[src/rtl/reg_bus_pkg.sv]
// Shared widths, the arbiter FSM state encoding and fixed register indices.
package reg_bus_pkg;

  localparam int REG_INDEX_W = 7;
  localparam int REG_DATA_W  = 16;

  typedef enum logic [1:0] {
    IDLE = 2'd0,
    PEND = 2'd1,
    ACK  = 2'd2
  } arb_state_t;

  localparam logic [REG_INDEX_W-1:0] REG_CONSOLE = 7'd0;

endpackage

[src/rtl/reg_bus_arbiter_sat_counter.sv]
// Saturating up-counter with synchronous clear; holds at MAX once reached.
module sat_counter #(
  parameter int          WIDTH = 16,
  parameter int unsigned MAX   = 65535
) (
  input  logic             clk,
  input  logic             rst_n,
  input  logic             clr_i,
  input  logic             inc_i,
  output logic [WIDTH-1:0] cnt_o
);

  localparam logic [WIDTH-1:0] MAX_V = WIDTH'(MAX);

  logic [WIDTH-1:0] cnt_q, cnt_d;

  always_comb begin
    cnt_d = cnt_q;
    if (clr_i) begin
      cnt_d = '0;
    end else if (inc_i && (cnt_q != MAX_V)) begin
      cnt_d = cnt_q + 1'b1;
    end
  end

  always_ff @(posedge clk or negedge rst_n) begin
    if (!rst_n) begin
      cnt_q <= '0;
    end else begin
      cnt_q <= cnt_d;
    end
  end

  assign cnt_o = cnt_q;

endmodule

[src/rtl/reg_bus_arbiter.sv]
// Two-master register bus arbiter: the core always wins, the host waits in PEND.
// Optional statistics counters are built when REG_ARB_STATS_EN is defined.
module reg_bus_arbiter
  import reg_bus_pkg::*;
#(
  parameter int unsigned MAX_WAIT = 64
) (
  input  logic                   clk,
  input  logic                   reset_n,
  input  logic [REG_INDEX_W-1:0] core_index,
  input  logic                   core_read,
  input  logic                   core_write,
  input  logic [REG_DATA_W-1:0]  core_write_value,
  output logic [REG_DATA_W-1:0]  core_read_value,
  input  logic                   host_req,
  input  logic                   host_we,
  input  logic [REG_INDEX_W-1:0] host_index,
  input  logic [REG_DATA_W-1:0]  host_wdata,
  output logic                   host_ack,
  output logic [REG_DATA_W-1:0]  host_rdata,
  output logic                   host_starved,
  output logic [REG_INDEX_W-1:0] register_index,
  output logic                   register_read,
  output logic                   register_write,
  output logic [REG_DATA_W-1:0]  register_write_value,
  input  logic [REG_DATA_W-1:0]  register_read_value,
`ifdef REG_ARB_STATS_EN
  output logic [15:0]            stat_core_cnt,
  output logic [15:0]            stat_host_cnt,
  output logic [15:0]            stat_conflict_cnt,
`endif
  output arb_state_t             dbg_state
);

  // Host handshake: host_req is a level held with stable args until host_ack;
  // host_ack is a one-cycle pulse and the host drops req the cycle after it.
  localparam logic [15:0] WAIT_LAST = 16'(MAX_WAIT - 1);

  arb_state_t state_q, state_d;
  logic                   core_active;
  logic                   latch_en, issue, wait_clr, wait_inc, starve_hit;
  logic [15:0]            wait_cnt;
  logic                   we_l_q;
  logic [REG_INDEX_W-1:0] idx_l_q;
  logic [REG_DATA_W-1:0]  wdata_l_q;
  logic [REG_DATA_W-1:0]  core_rdata_q, host_rdata_q;
  logic                   starved_q;

  assign core_active = core_read | core_write;

  always_comb begin
    state_d  = state_q;
    latch_en = 1'b0;
    issue    = 1'b0;
    wait_clr = 1'b0;
    wait_inc = 1'b0;
    host_ack = 1'b0;
    case (state_q)
      IDLE: if (host_req) begin
        latch_en = 1'b1;
        wait_clr = 1'b1;
        state_d  = PEND;
      end
      PEND: if (!core_active) begin
        issue   = 1'b1;
        state_d = ACK;
      end else begin
        wait_inc = 1'b1;
      end
      ACK: begin
        host_ack = 1'b1;
        state_d  = IDLE;
      end
      default: state_d = IDLE;
    endcase
  end

  always_comb begin
    register_index       = '0;
    register_read        = 1'b0;
    register_write       = 1'b0;
    register_write_value = '0;
    if (core_active) begin
      register_index       = core_index;
      register_read        = core_read;
      register_write       = core_write;
      register_write_value = core_write_value;
    end else if (state_q == PEND) begin
      register_index       = idx_l_q;
      register_read        = ~we_l_q;
      register_write       = we_l_q;
      register_write_value = wdata_l_q;
    end
  end

  // The counter only ever reaches MAX_WAIT through this step, so it marks starvation.
  assign starve_hit = wait_inc && (wait_cnt == WAIT_LAST);

  sat_counter #(.WIDTH(16), .MAX(MAX_WAIT)) u_wait_cnt (
    .clk   (clk),
    .rst_n (reset_n),
    .clr_i (wait_clr),
    .inc_i (wait_inc),
    .cnt_o (wait_cnt)
  );

  always_ff @(posedge clk or negedge reset_n) begin
    if (!reset_n) begin
      state_q      <= IDLE;
      we_l_q       <= 1'b0;
      idx_l_q      <= '0;
      wdata_l_q    <= '0;
      core_rdata_q <= '0;
      host_rdata_q <= '0;
      starved_q    <= 1'b0;
    end else begin
      state_q <= state_d;
      if (latch_en) begin
        we_l_q    <= host_we;
        idx_l_q   <= host_index;
        wdata_l_q <= host_wdata;
      end
      if (core_read) core_rdata_q <= register_read_value;
      if (issue && !we_l_q) host_rdata_q <= register_read_value;
      if (starve_hit) starved_q <= 1'b1;
    end
  end

  assign core_read_value = core_rdata_q;
  assign host_rdata      = host_rdata_q;
  assign host_starved    = starved_q;
  assign dbg_state       = state_q;

`ifdef REG_ARB_STATS_EN
  sat_counter #(.WIDTH(16), .MAX(65535)) u_stat_core (
    .clk(clk), .rst_n(reset_n), .clr_i(1'b0), .inc_i(core_active), .cnt_o(stat_core_cnt)
  );
  sat_counter #(.WIDTH(16), .MAX(65535)) u_stat_host (
    .clk(clk), .rst_n(reset_n), .clr_i(1'b0), .inc_i(host_ack), .cnt_o(stat_host_cnt)
  );
  sat_counter #(.WIDTH(16), .MAX(65535)) u_stat_conflict (
    .clk(clk), .rst_n(reset_n), .clr_i(1'b0), .inc_i(wait_inc), .cnt_o(stat_conflict_cnt)
  );
`else
  // Statistics counters are compiled out in this build.
`endif

endmodule
[config.mk]
export PLATFORM = asap7
export DESIGN_NAME = reg_bus_arbiter
export DESIGN_NICKNAME = d
export VERILOG_FILES = /design/src/rtl/reg_bus_pkg.sv /design/src/rtl/reg_bus_arbiter_sat_counter.sv /design/src/rtl/reg_bus_arbiter.sv
export SDC_FILE = /design/constraint.sdc
export NUM_CORES = 1
export LEC_CHECK = 0
export BUFFER_PORTS_ARGS = -buffer_cell BUFx3_ASAP7_75t_R
export CORE_MARGIN = 2
export CORE_UTILIZATION = 45
export CORNER = WC
export DETAILED_ROUTE_END_ITERATION = 8
export PLACE_DENSITY_LB_ADDON = 0.25
export REMOVE_ABC_BUFFERS = 1
export SLEW_MARGIN = 20
export SYNTH_ARGS = -nofsm -noshare
export SYNTH_HDL_FRONTEND = slang
export SYNTH_SLANG_ARGS = --single-unit
[constraint.sdc]
# times in ps, capacitances in fF
create_clock -name clk -period 450 [get_ports clk]
set_clock_uncertainty 5 [all_clocks]
set_input_delay 0 -clock clk [delete_from_list [all_inputs] [get_ports clk]]
set_output_delay 0 -clock clk [all_outputs]
set_load 3 [all_outputs]
==> metrics.txt, run 1 <==
Top Ports 129; post-route clock period utilization 97.3%; Hold Crit Depth 5; count of unique library cells instantiated by Yosys 28; Clock Latency Late Sink 91 ps; Avg Inst Size Synth 0.146 um^2; synthesized flop and latch total 75; die area 221 um^2; max_cap viols 0; Total Wirelength 1410 um; Clock Tree Buf Depth 2; HPWL after detailed placement 995 um; Power per Cell Area 7230 mW/mm^2; R2R cell count 5; Setup Viol. Count Final 0; Worst R2R Start u_wait_cnt.cnt_o[0]$_DFFE_PN0P_; sequential cell area fraction in the yosys report 53.5%; final hold slack 4.40 ps; Starting Density 46.7%; routed wl M3 648 um; area of the core 114 um^2; final worst path period need 438 ps; Syn Inst Count 364; TritonCTS clock tree built; Worst EP required 506 ps; fill cell count 556; Final Hold Fails 0; crit end category flop; synth top area cells DFFASRHQNx1 (54%), AO21x1 (9.7%), NOR2x1 (5.8%); routed wl M4 184 um; top cell type by total area after synthesis DFFASRHQNx1; Worst IR Drop VDD 5.47 mV; FP Rows 39; RSZ-0062 raised after global routing false; Port Buf Inserts 128; Layout Cells excl Fill 785; Setup Crit Path Kind reg2reg; worst slew pin tran 228 ps; wire per inst 1.80 um; Multi-input gate area 20.1 um^2; Chip Height 14.9 um; initial drt markers 70; share of cells above drive strength 1 47.9%; Max Fanout on Critical Path 6; M2 WL 516 um; HP Start host_wdata[0]; yosys warns 1; largest net degree at the start of global routing 40; TritonCTS buffer count 9; placer congestion estimate 0.581; gr usage total 7.59%; grt total ovfl 0; worst path arrival time 494 ps; 1st-pass router iterations 2; Vias per Instance 5.94; critical path startpoint category flop; Area Growth Syn to Fin 52.9%; vias 4660; CTS Sinks 75; clk root buf BUFx4; H-tree Lvls 3; number of global-route vias before repair 4439; Post-Synthesis Cell Area 53.1 um^2; first-pass GRT wire length 2240 um; post-route setup TNS 0 ps; detailed-route DRC error count 0; fin nets 770; final slew viol count 0; Leak 852 nW; Hold/Removal Path Class in2reg; placed instance count 645; Top Layer Used M5; status finished, final reports clean; post-route ant nets 0; Rel. slew slack 28.9%; worst setup path startpoint u_wait_cnt.cnt_o[0]$_DFFE_PN0P_; f_max 2280 MHz; clock-pin slew on the worst setup and hold paths 37 ps; share of the synthesized area in the top cell type 53.5%; Die X 14.9 um; sequential cell area 28.4 um^2; ant diodes 0
## report_power, final
| part | switching [mW] | internal [mW] | leakage [nW] | total (mW) |
|---|---|---|---|---|
| Sequential | 0.0243 | 0.201 | 167 | 0.226 |
| Combinational | 0.126 | 0.126 | 652 | 0.252 |
| Clock | 0.0527 | 0.0565 | 33.1 | 0.109 |
## through the flow
stage	util, %	setup WS, ps	area, um^2	total power [mW]
2_1_floorplan	-	-35.3	54.5	0.378
3_3_place_gp	61.6	11.7	70.0	0.460
3_5_place_dp	61.6	5.36	70.0	0.463
4_1_cts	70.8	2.28	80.5	0.586
5_1_grt	71.4	0.226	81.2	0.609
6_report	71.4	12.3	81.2	0.587
## worst max-delay path, stage by stage, from the launching register on
cell,delay [ps]
DFFASRHQNx1,98
OR3x1,56
OR4x1,75
OR5x2,98
OR3x1,56
AOI21x1,19
## final cells by class
class / instances / area share, %
sequential: 75 / 35.0
timing repair buffer: 277 / 27.7
multi-input combinational: 203 / 24.8
tie: 75 / 4.04
inverter: 61 / 3.28
tap: 78 / 2.80
clock buffer: 14 / 2.12
clock inverter: 2 / 0.233
## path summary, 6_finish.rpt
| check | to | slack [ps] |
|---|---|---|
| worst max-delay path | u_wait_cnt.cnt_o[10]$_DFFE_PN0P_ | 12 |
| worst min-delay path | wdata_l_q[0]$_DFFE_PN0P_ | 4 |
| worst max register to register | u_wait_cnt.cnt_o[10]$_DFFE_PN0P_ | 12 |
| worst min register to register | host_starved$_DFFE_PN0P_ | 95 |
| max in group asynchronous | wdata_l_q[11]$_DFFE_PN0P_ | 307 |
| min in group asynchronous | host_rdata[14]$_DFFE_PN0P_ | 11 |
## timing repair
action / 4_1_cts / 5_1_grt
resized for setup: 1 / 0
hold buffers: 118 / 2
pin swaps: 0 / 1
endpoints found under the hold margin: 93 / 6
endpoints found under the setup margin: 1 / 1
setup buffers: 0 / 2
## sequential cells by signal, indices dropped and copies added (netlist names)
signal            cells
we_l_q                1
host_starved          1
idx_l_q               7
core_read_value      16
u_wait_cnt.cnt_o     16
wdata_l_q            16
dbg_state             2
host_rdata           16
## synthesized netlist by cell type, drive strengths merged
cell,count
NOR2,35
OR5,4
OAI21,11
INV,61
AND4,1
AND5,3
OR3,8
DFFASRHQN,75
AND3,9
TIEHI,1
NAND2,2
OR4,6
XOR2,3
AO21,59
AND2,30
AOI211,1
OR2,3
AO22,23
AOI21,2
BUF,24
OA211,3
## cells in the final DEF (no fill, tap or decap)
cell type | netlist | routed
BUFx4 | 0 | 9
BUFx8 | 0 | 3
OAI21x1 | 11 | 11
DFFASRHQNx1 | 75 | 75
OR4x1 | 3 | 3
OR5x2 | 1 | 1
AOI21x1 | 2 | 2
BUFx6f | 1 | 2
AND2x2 | 30 | 30
OR2x4 | 1 | 1
BUFx2 | 22 | 144
AND4x2 | 1 | 1
AND3x2 | 1 | 1
INVx5 | 0 | 1
OA211x2 | 3 | 3
TIEHIx1 | 1 | 75
OR5x1 | 3 | 3
NAND2x1 | 2 | 2
NOR2x1 | 35 | 35
AOI211x1 | 1 | 1
OR3x1 | 8 | 8
XOR2x2 | 3 | 3
AND5x1 | 2 | 2
BUFx3 | 1 | 129
INVx4 | 0 | 1
AO22x1 | 23 | 23
OR4x2 | 3 | 3
OR2x2 | 2 | 2
BUFx10 | 0 | 3
BUFx5 | 0 | 1
AND5x2 | 1 | 1
AO21x1 | 59 | 59
AND3x1 | 8 | 8
INVx1 | 61 | 61
## metal layers
layer / GRT usage [%] / up-vias
M7: 0 / -
M2: 16.2 / 2500
M5: 2.48 / 0
M6: 0 / 0
M3: 14.5 / 313
M4: 4.10 / 59
M1: - / 1788
## cells by family after synthesis
family | after synthesis | share of synthesized area (%)
buffers and inverters | 85 | 8.48
other | 1 | 0.0823
AO/OA/AOI/OAI | 99 | 19.2
flip-flops | 75 | 53.5
AND/OR/NAND/NOR | 101 | 17.8
XOR/XNOR | 3 | 0.906
Power figures use the tool's default switching activity.
==> inputs of run 2 (changes only) <==
HOLD_SLACK_MARGIN = 3.0   (was default)
PLACE_DENSITY = 0.75   (was default)
PLACE_DENSITY_LB_ADDON = default   (was 0.25)
==> run 2 against run 1 <==
Against the previous run: clock power decreased by 8%; utilization increased by 0.28 points; die area stayed put; largest power group unchanged; critical endpoint unchanged; sequential power is essentially flat; critical path type unchanged.
==> metrics.txt, run 2 (same netlist as run 1, synthesis figures left out) <==
routed wl M3 634 um (-2.2%); fill cell count 536 (-3.6%); Worst R2R Setup Slack 19 ps (+6 ps); wire per inst 1.80 um (+0.24%); commonest cells after routing, fill and taps aside BUFx2 (151), BUFx3 (131), DFFASRHQNx1 (75), TIEHIx1 (75), INVx1 (61); clk root buf BUFx4; placed instance count 646 (+0.16%); Final Hold Fails 0 (unchanged); Multi-input gate area 20.1 um^2 (about the same); first-pass GRT wire length 2270 um (+1.4%); Setup Crit Path Kind reg2reg; Top Ports 129 (unchanged); number of global-route vias before repair 4433 (-0.14%); largest net degree at the start of global routing 44 (+10%); Setup Viol. Count Final 0 (unchanged); status finished, final reports clean; Die X 14.9 um (unchanged); final worst path period need 431 ps (-6.21 ps); ant diodes 0 (unchanged); Chip Height 14.9 um (unchanged); Starting Density 46.7% (unchanged); H-tree Lvls 3 (unchanged); Clock Tree Buf Depth 2 (unchanged); Clock Latency Late Sink 91 ps (about the same); worst path arrival time 490 ps (-3 ps); f_max 2320 MHz (+1.4%); commonest non-fill, non-tap cell in the layout BUFx2; area of the core 114 um^2 (unchanged); fin nets 779 (+1.2%); crit end category flop; HP Start host_wdata[9]; sequential cell area 28.4 um^2 (unchanged); Setup crit end u_wait_cnt.cnt_o[10]$_DFFE_PN0P_; TritonCTS clock tree built; TritonCTS buffer count 9 (unchanged); max_cap viols 0 (unchanged); routed wl M4 192 um (+4.3%); clock-pin slew on the worst setup and hold paths 32 ps (-4 ps); Vias per Instance 5.90 (-0.56%); Max Fanout on Critical Path 6 (unchanged); FP Rows 39 (unchanged); Rel. slew slack 28.2% (-0.70 points); worst setup path startpoint u_wait_cnt.cnt_o[1]$_DFFE_PN0P_; worst slew pin tran 230 ps (+2.25 ps); reg2reg end u_wait_cnt.cnt_o[10]$_DFFE_PN0P_; Worst R2R Start u_wait_cnt.cnt_o[1]$_DFFE_PN0P_; detailed-route DRC error count 0 (unchanged); placer congestion estimate 0.552 (-5.1%); RSZ-0062 raised after global routing false; CTS Sinks 75 (unchanged); post-route clock period utilization 95.9% (-1.4 points); gr usage total 7.74% (+0.15 points); HPWL after detailed placement 1020 um (+2.4%); final slew viol count 0 (unchanged); critical path startpoint category flop; Area Growth Syn to Fin 53.5%; 1st-pass router iterations 4 (+2); final hold slack 7.09 ps (+2.69 ps); Worst EP required 509 ps (+3 ps); M2 WL 537 um (+4.1%); Total Wirelength 1430 um (+1.1%); initial drt markers 97 (+39%); R2R cell count 5 (unchanged); Layout Cells excl Fill 792 (+0.89%); Top Layer Used M5; vias 4675 (+0.32%); Hold/Removal Path Class in2reg; Worst IR Drop VDD 4.85 mV (-11%); die area 221 um^2 (unchanged); total power 0.586 mW (-0.27%); grt total ovfl 0 (unchanged); Leak 856 nW (+0.43%); post-route ant nets 0 (unchanged); share of cells above drive strength 1 48.6% (+0.65 points); Power per Cell Area 7180 mW/mm^2 (-0.66%); Port Buf Inserts 128 (unchanged)
==> run 2: cell count changes in the layout (fill, tap and decap cells not counted), moves of 2 or more <==
cell,before,now
BUFx2,144,151
BUFx3,129,131
BUFx6f,2,4
BUFx8,3,1
==> run 2: layout make-up <==
type	count	area share, %
multi-input combinational	203	24.7
clock inverter	1	0.0894
clock buffer	13	1.93
tap	78	2.79
tie	75	4.02
sequential	75	34.9
inverter	61	3.27
timing repair buffer	286	28.3
==> run 2: critical path, stage by stage, from the launching register on <==
cell	delay (ps)
DFFASRHQNx1	96
OR3x1	54
OR4x1	77
OR5x2	99
OR3x1	56
AOI21x1	19
==> run 2: worst min-delay path by stage <==
stage / slack (ps) / to / depth (start not counted)
finish: 7 / wdata_l_q[9]$_DFFE_PN0P_ / 5
global route: 3 / idx_l_q[3]$_DFFE_PN0P_ / 5
CTS: 4 / wdata_l_q[3]$_DFFE_PN0P_ / 5
global placement: 25 / host_rdata[5]$_DFFE_PN0P_ / 1
detailed placement: 27 / core_read_value[5]$_DFFE_PN0P_ / 1
floorplan: -33 / core_read_value[0]$_DFFE_PN0P_ / 0
==> run 2: report_power, final <==
part,total (mW),leakage (nW),switching (mW),internal (mW)
clock,0.100,28.6,0.0492,0.0509
combinational,0.260,660,0.128,0.132
sequential,0.226,167,0.0240,0.201
total,0.586,856,0.201,0.384
==> run 2: repair_timing <==
item / in CTS / in global routing
hold buffers: 120 / 11
endpoints found under the setup margin: 25 / 26
hold endpoints to repair: 89 / 10
gates resized for setup: 1 / 2
setup buffers: 0 / 1
cloned: 0 / 0
pin swaps: 0 / 1
==> run 2: stage by stage <==
stage / setup slack (ps) / setup TNS (ps) / util, % / area (um^2)
2_1_floorplan: -35.3 / -604 / - / 54.5
3_3_place_gp: 14.7 / 0 / 61.7 / 70.2
3_5_place_dp: 11.5 / 0 / 61.7 / 70.2
4_1_cts: 3.49 / 0 / 70.9 / 80.6
5_1_grt: 2.44 / 0 / 71.7 / 81.5
6_report: 18.5 / 0 / 71.7 / 81.5
==> run 2: per-layer routing <==
layer / global-route usage [%] / up-vias
M1: - / 1804
M2: 17.2 / 2477
M3: 14.0 / 339
M4: 3.98 / 55
M5: 3.11 / 0
M6: 0 / 0
M7: 0 / -
==> inputs of run 3 (changes only) <==
==> constraint.sdc (replaced) <==
# times in ps, capacitances in fF
create_clock -name clk -period 450 [get_ports clk]
set_clock_uncertainty 5 [all_clocks]
set_input_delay 22.5 -clock clk [delete_from_list [all_inputs] [get_ports clk]]
set_output_delay 22.5 -clock clk [all_outputs]
set_load 3 [all_outputs]
==> run 3 against run 2 <==
Against the previous run: the run now ends with hold timing unresolved; sequential power barely moved; critical path depth rose by 1; global-route usage fell by 0.41 points; critical path type unchanged.
==> metrics.txt, run 3 (same netlist as run 1, synthesis figures left out) <==
Chip Height 14.9 um (unchanged); CP Cell Sequence BUFx2, OR3x1, BUFx2, OR2x4, XOR2x2, AND2x2; critical path's largest stage delay 97 ps (about the same); share of cells above drive strength 1 44.8% (-3.8 points); H-tree Lvls 3 (unchanged); Logic pwr share 43.9% (-0.5 points); Worst EP required 509 ps (about the same); fill cell count 561 (+4.7%); Hold/Removal Path Class in2async; TritonCTS buffer count 9 (unchanged); critical path startpoint category flop; Reg power frac 40.0% (+1.5 points); Setup crit end u_wait_cnt.cnt_o[3]$_DFFE_PN0P_; largest net degree at the start of global routing 43 (-2.3%); fin nets 732 (-6.0%); Stages on worst setup path 6 (+1); fin util 68.4% (-3.3 points); HPWL after detailed placement 1010 um (-0.96%); CP most frequent cell BUFx2; busiest grt layer M2; crit end category flop; Switch Pwr 0.197 mW (-2.0%); final hold slack -0.679 ps (-7.77 ps); slowest cell on the critical path DFFASRHQNx1; post-route ant nets 0 (unchanged); area of the core 114 um^2 (unchanged); commonest cells after routing, fill and taps aside BUFx3 (131), BUFx2 (106), DFFASRHQNx1 (75), TIEHIx1 (75), INVx1 (61); die area 221 um^2 (unchanged); number of global-route vias before repair 4290 (-3.2%); worst path arrival time 500 ps (+9 ps); Worst IR Drop VDD 4.50 mV (-7.2%); Max Fanout on Critical Path 9 (+3); vias 4503 (-3.7%); Setup Viol. Count Final 0 (unchanged); status complete, but fails checks; Multi-input gate area 20.1 um^2 (about the same); final slew viol count 0 (unchanged); Die X 14.9 um (unchanged); first-pass GRT wire length 2170 um (-4.7%); Total Wirelength 1370 um (-4.3%); RSZ-0062 raised after global routing false; max_cap viols 0 (unchanged); CTS Sinks 75 (unchanged); GR Util M4 3.84% (-0.14 points); TritonCTS clock tree built; f_max 2270 MHz (-2.1%); R2R cell count 6 (+1); final worst path period need 441 ps (+9.17 ps); Rel. slew slack 29.9% (+1.7 points); clock-pin slew on the worst setup and hold paths 33 ps (about the same); detailed-route DRC error count 0 (unchanged); 1st-pass router iterations 4 (unchanged); Power per Cell Area 7250 mW/mm^2 (+0.92%); grt total ovfl 0 (unchanged); failing checks hold timing; M2 Resource Use GR 16.6% (-0.60 points); Clock Latency Late Sink 89 ps (about the same); Clock Tree Buf Depth 2 (unchanged); FP Rows 39 (unchanged); Starting Density 46.7% (unchanged); Final Hold Fails 1 (+1); Vias per Instance 6.04 (+2.4%); commonest non-fill, non-tap cell in the layout BUFx3; wire per inst 1.83 um (+1.8%); ant diodes 0 (unchanged); worst setup path startpoint dbg_state[0]$_DFFE_PN0P_; final instance area 77.8 um^2 (-4.6%); CP top delay family simple AND/OR/NAND/NOR gates; gr usage total 7.33% (-0.41 points); Area Growth Syn to Fin 46.5%; reg2reg end u_wait_cnt.cnt_o[3]$_DFFE_PN0P_; clk root buf BUFx4; total power 0.564 mW (-3.7%); Int Pwr 0.366 mW (-4.6%); Worst R2R Start dbg_state[0]$_DFFE_PN0P_; Critical path buffers and inverters 2 (+2); sequential cell area 28.4 um^2 (unchanged); DP Area 69.9 um^2 (-0.44%); worst slew pin tran 224 ps (-5.50 ps); placer congestion estimate 0.566 (+2.5%); Setup Crit Path Kind reg2reg; Top Ports 129 (unchanged); sw frac 35.0% (+0.63 points); Worst R2R Setup Slack 9 ps (-9 ps); Leak 799 nW (-6.6%); post-route clock period utilization 97.9% (+2.0 points); initial drt markers 59 (-39%); Port Buf Inserts 128 (unchanged); GR Layer Usage M3 13.2% (-0.84 points); Clock power frac 16.2% (-0.9 points)
## run 3: worst min-delay path by stage
stage,from,to,slack (ps),cells past startpoint
floorplan,reset_n,core_read_value[0]$_DFFE_PN0P_,-11,0
global placement,register_read_value[12],core_read_value[12]$_DFFE_PN0P_,52,2
detailed placement,register_read_value[5],core_read_value[5]$_DFFE_PN0P_,52,2
CTS,host_wdata[8],wdata_l_q[8]$_DFFE_PN0P_,3,4
global route,host_wdata[13],wdata_l_q[13]$_DFFE_PN0P_,3,4
finish,reset_n,host_rdata[10]$_DFFE_PN0P_,-0.7,4
## run 3: repair_timing
action                     CTS  global route
setup endpoints to repair   25            17
hold buffers                75            10
hold endpoints to repair    99            11
setup buffers                1             0
pin swaps                    0             2
## run 3: power by group through the flow
stage / clock, mW / sequential [mW] / combinational [mW]
global placement: 0 / 0.228 / 0.232
finish: 0.0912 / 0.225 / 0.247
global route: 0.0974 / 0.228 / 0.261
CTS: 0.0929 / 0.225 / 0.247
floorplan: 0 / 0.229 / 0.149
detailed placement: 0 / 0.229 / 0.235
## run 3: metrics by stage
stage	std cells	setup slack, ps	hold WS [ps]	setup TNS (ps)
global route	745	0.697	2.52	0
finish	745	9.33	-0.679	0
detailed placement	645	5.36	52.1	0
global placement	645	11.9	51.9	0
CTS	735	1.94	3.12	0
floorplan	414	-35.3	-10.7	-604
## run 3: final cells by class
class | count | area share, %
Sequential cell | 75 | 36.5
Multi-Input combinational cell | 203 | 25.9
Timing Repair Buffer | 239 | 25.1
Tie cell | 75 | 4.22
Inverter | 61 | 3.43
Tap cell | 78 | 2.92
Clock buffer | 12 | 1.72
Clock inverter | 2 | 0.187
## run 3: layer usage
| layer | routed length, um | part of all wire (%) |
|---|---|---|
| M7 | 0 | 0 |
| M4 | 183 | 13 |
| M2 | 517 | 38 |
| M3 | 601 | 44 |
| M5 | 65 | 4.8 |
| M6 | 0 | 0 |
## run 3: worst register-to-register path, delay by kind of cell, from the launching register on
kind,cells,stage delay [ps]
xor gates and xnor gates,1,51
buffers and inverters,2,101
DFF,1,97
and+or+nand+nor,3,163
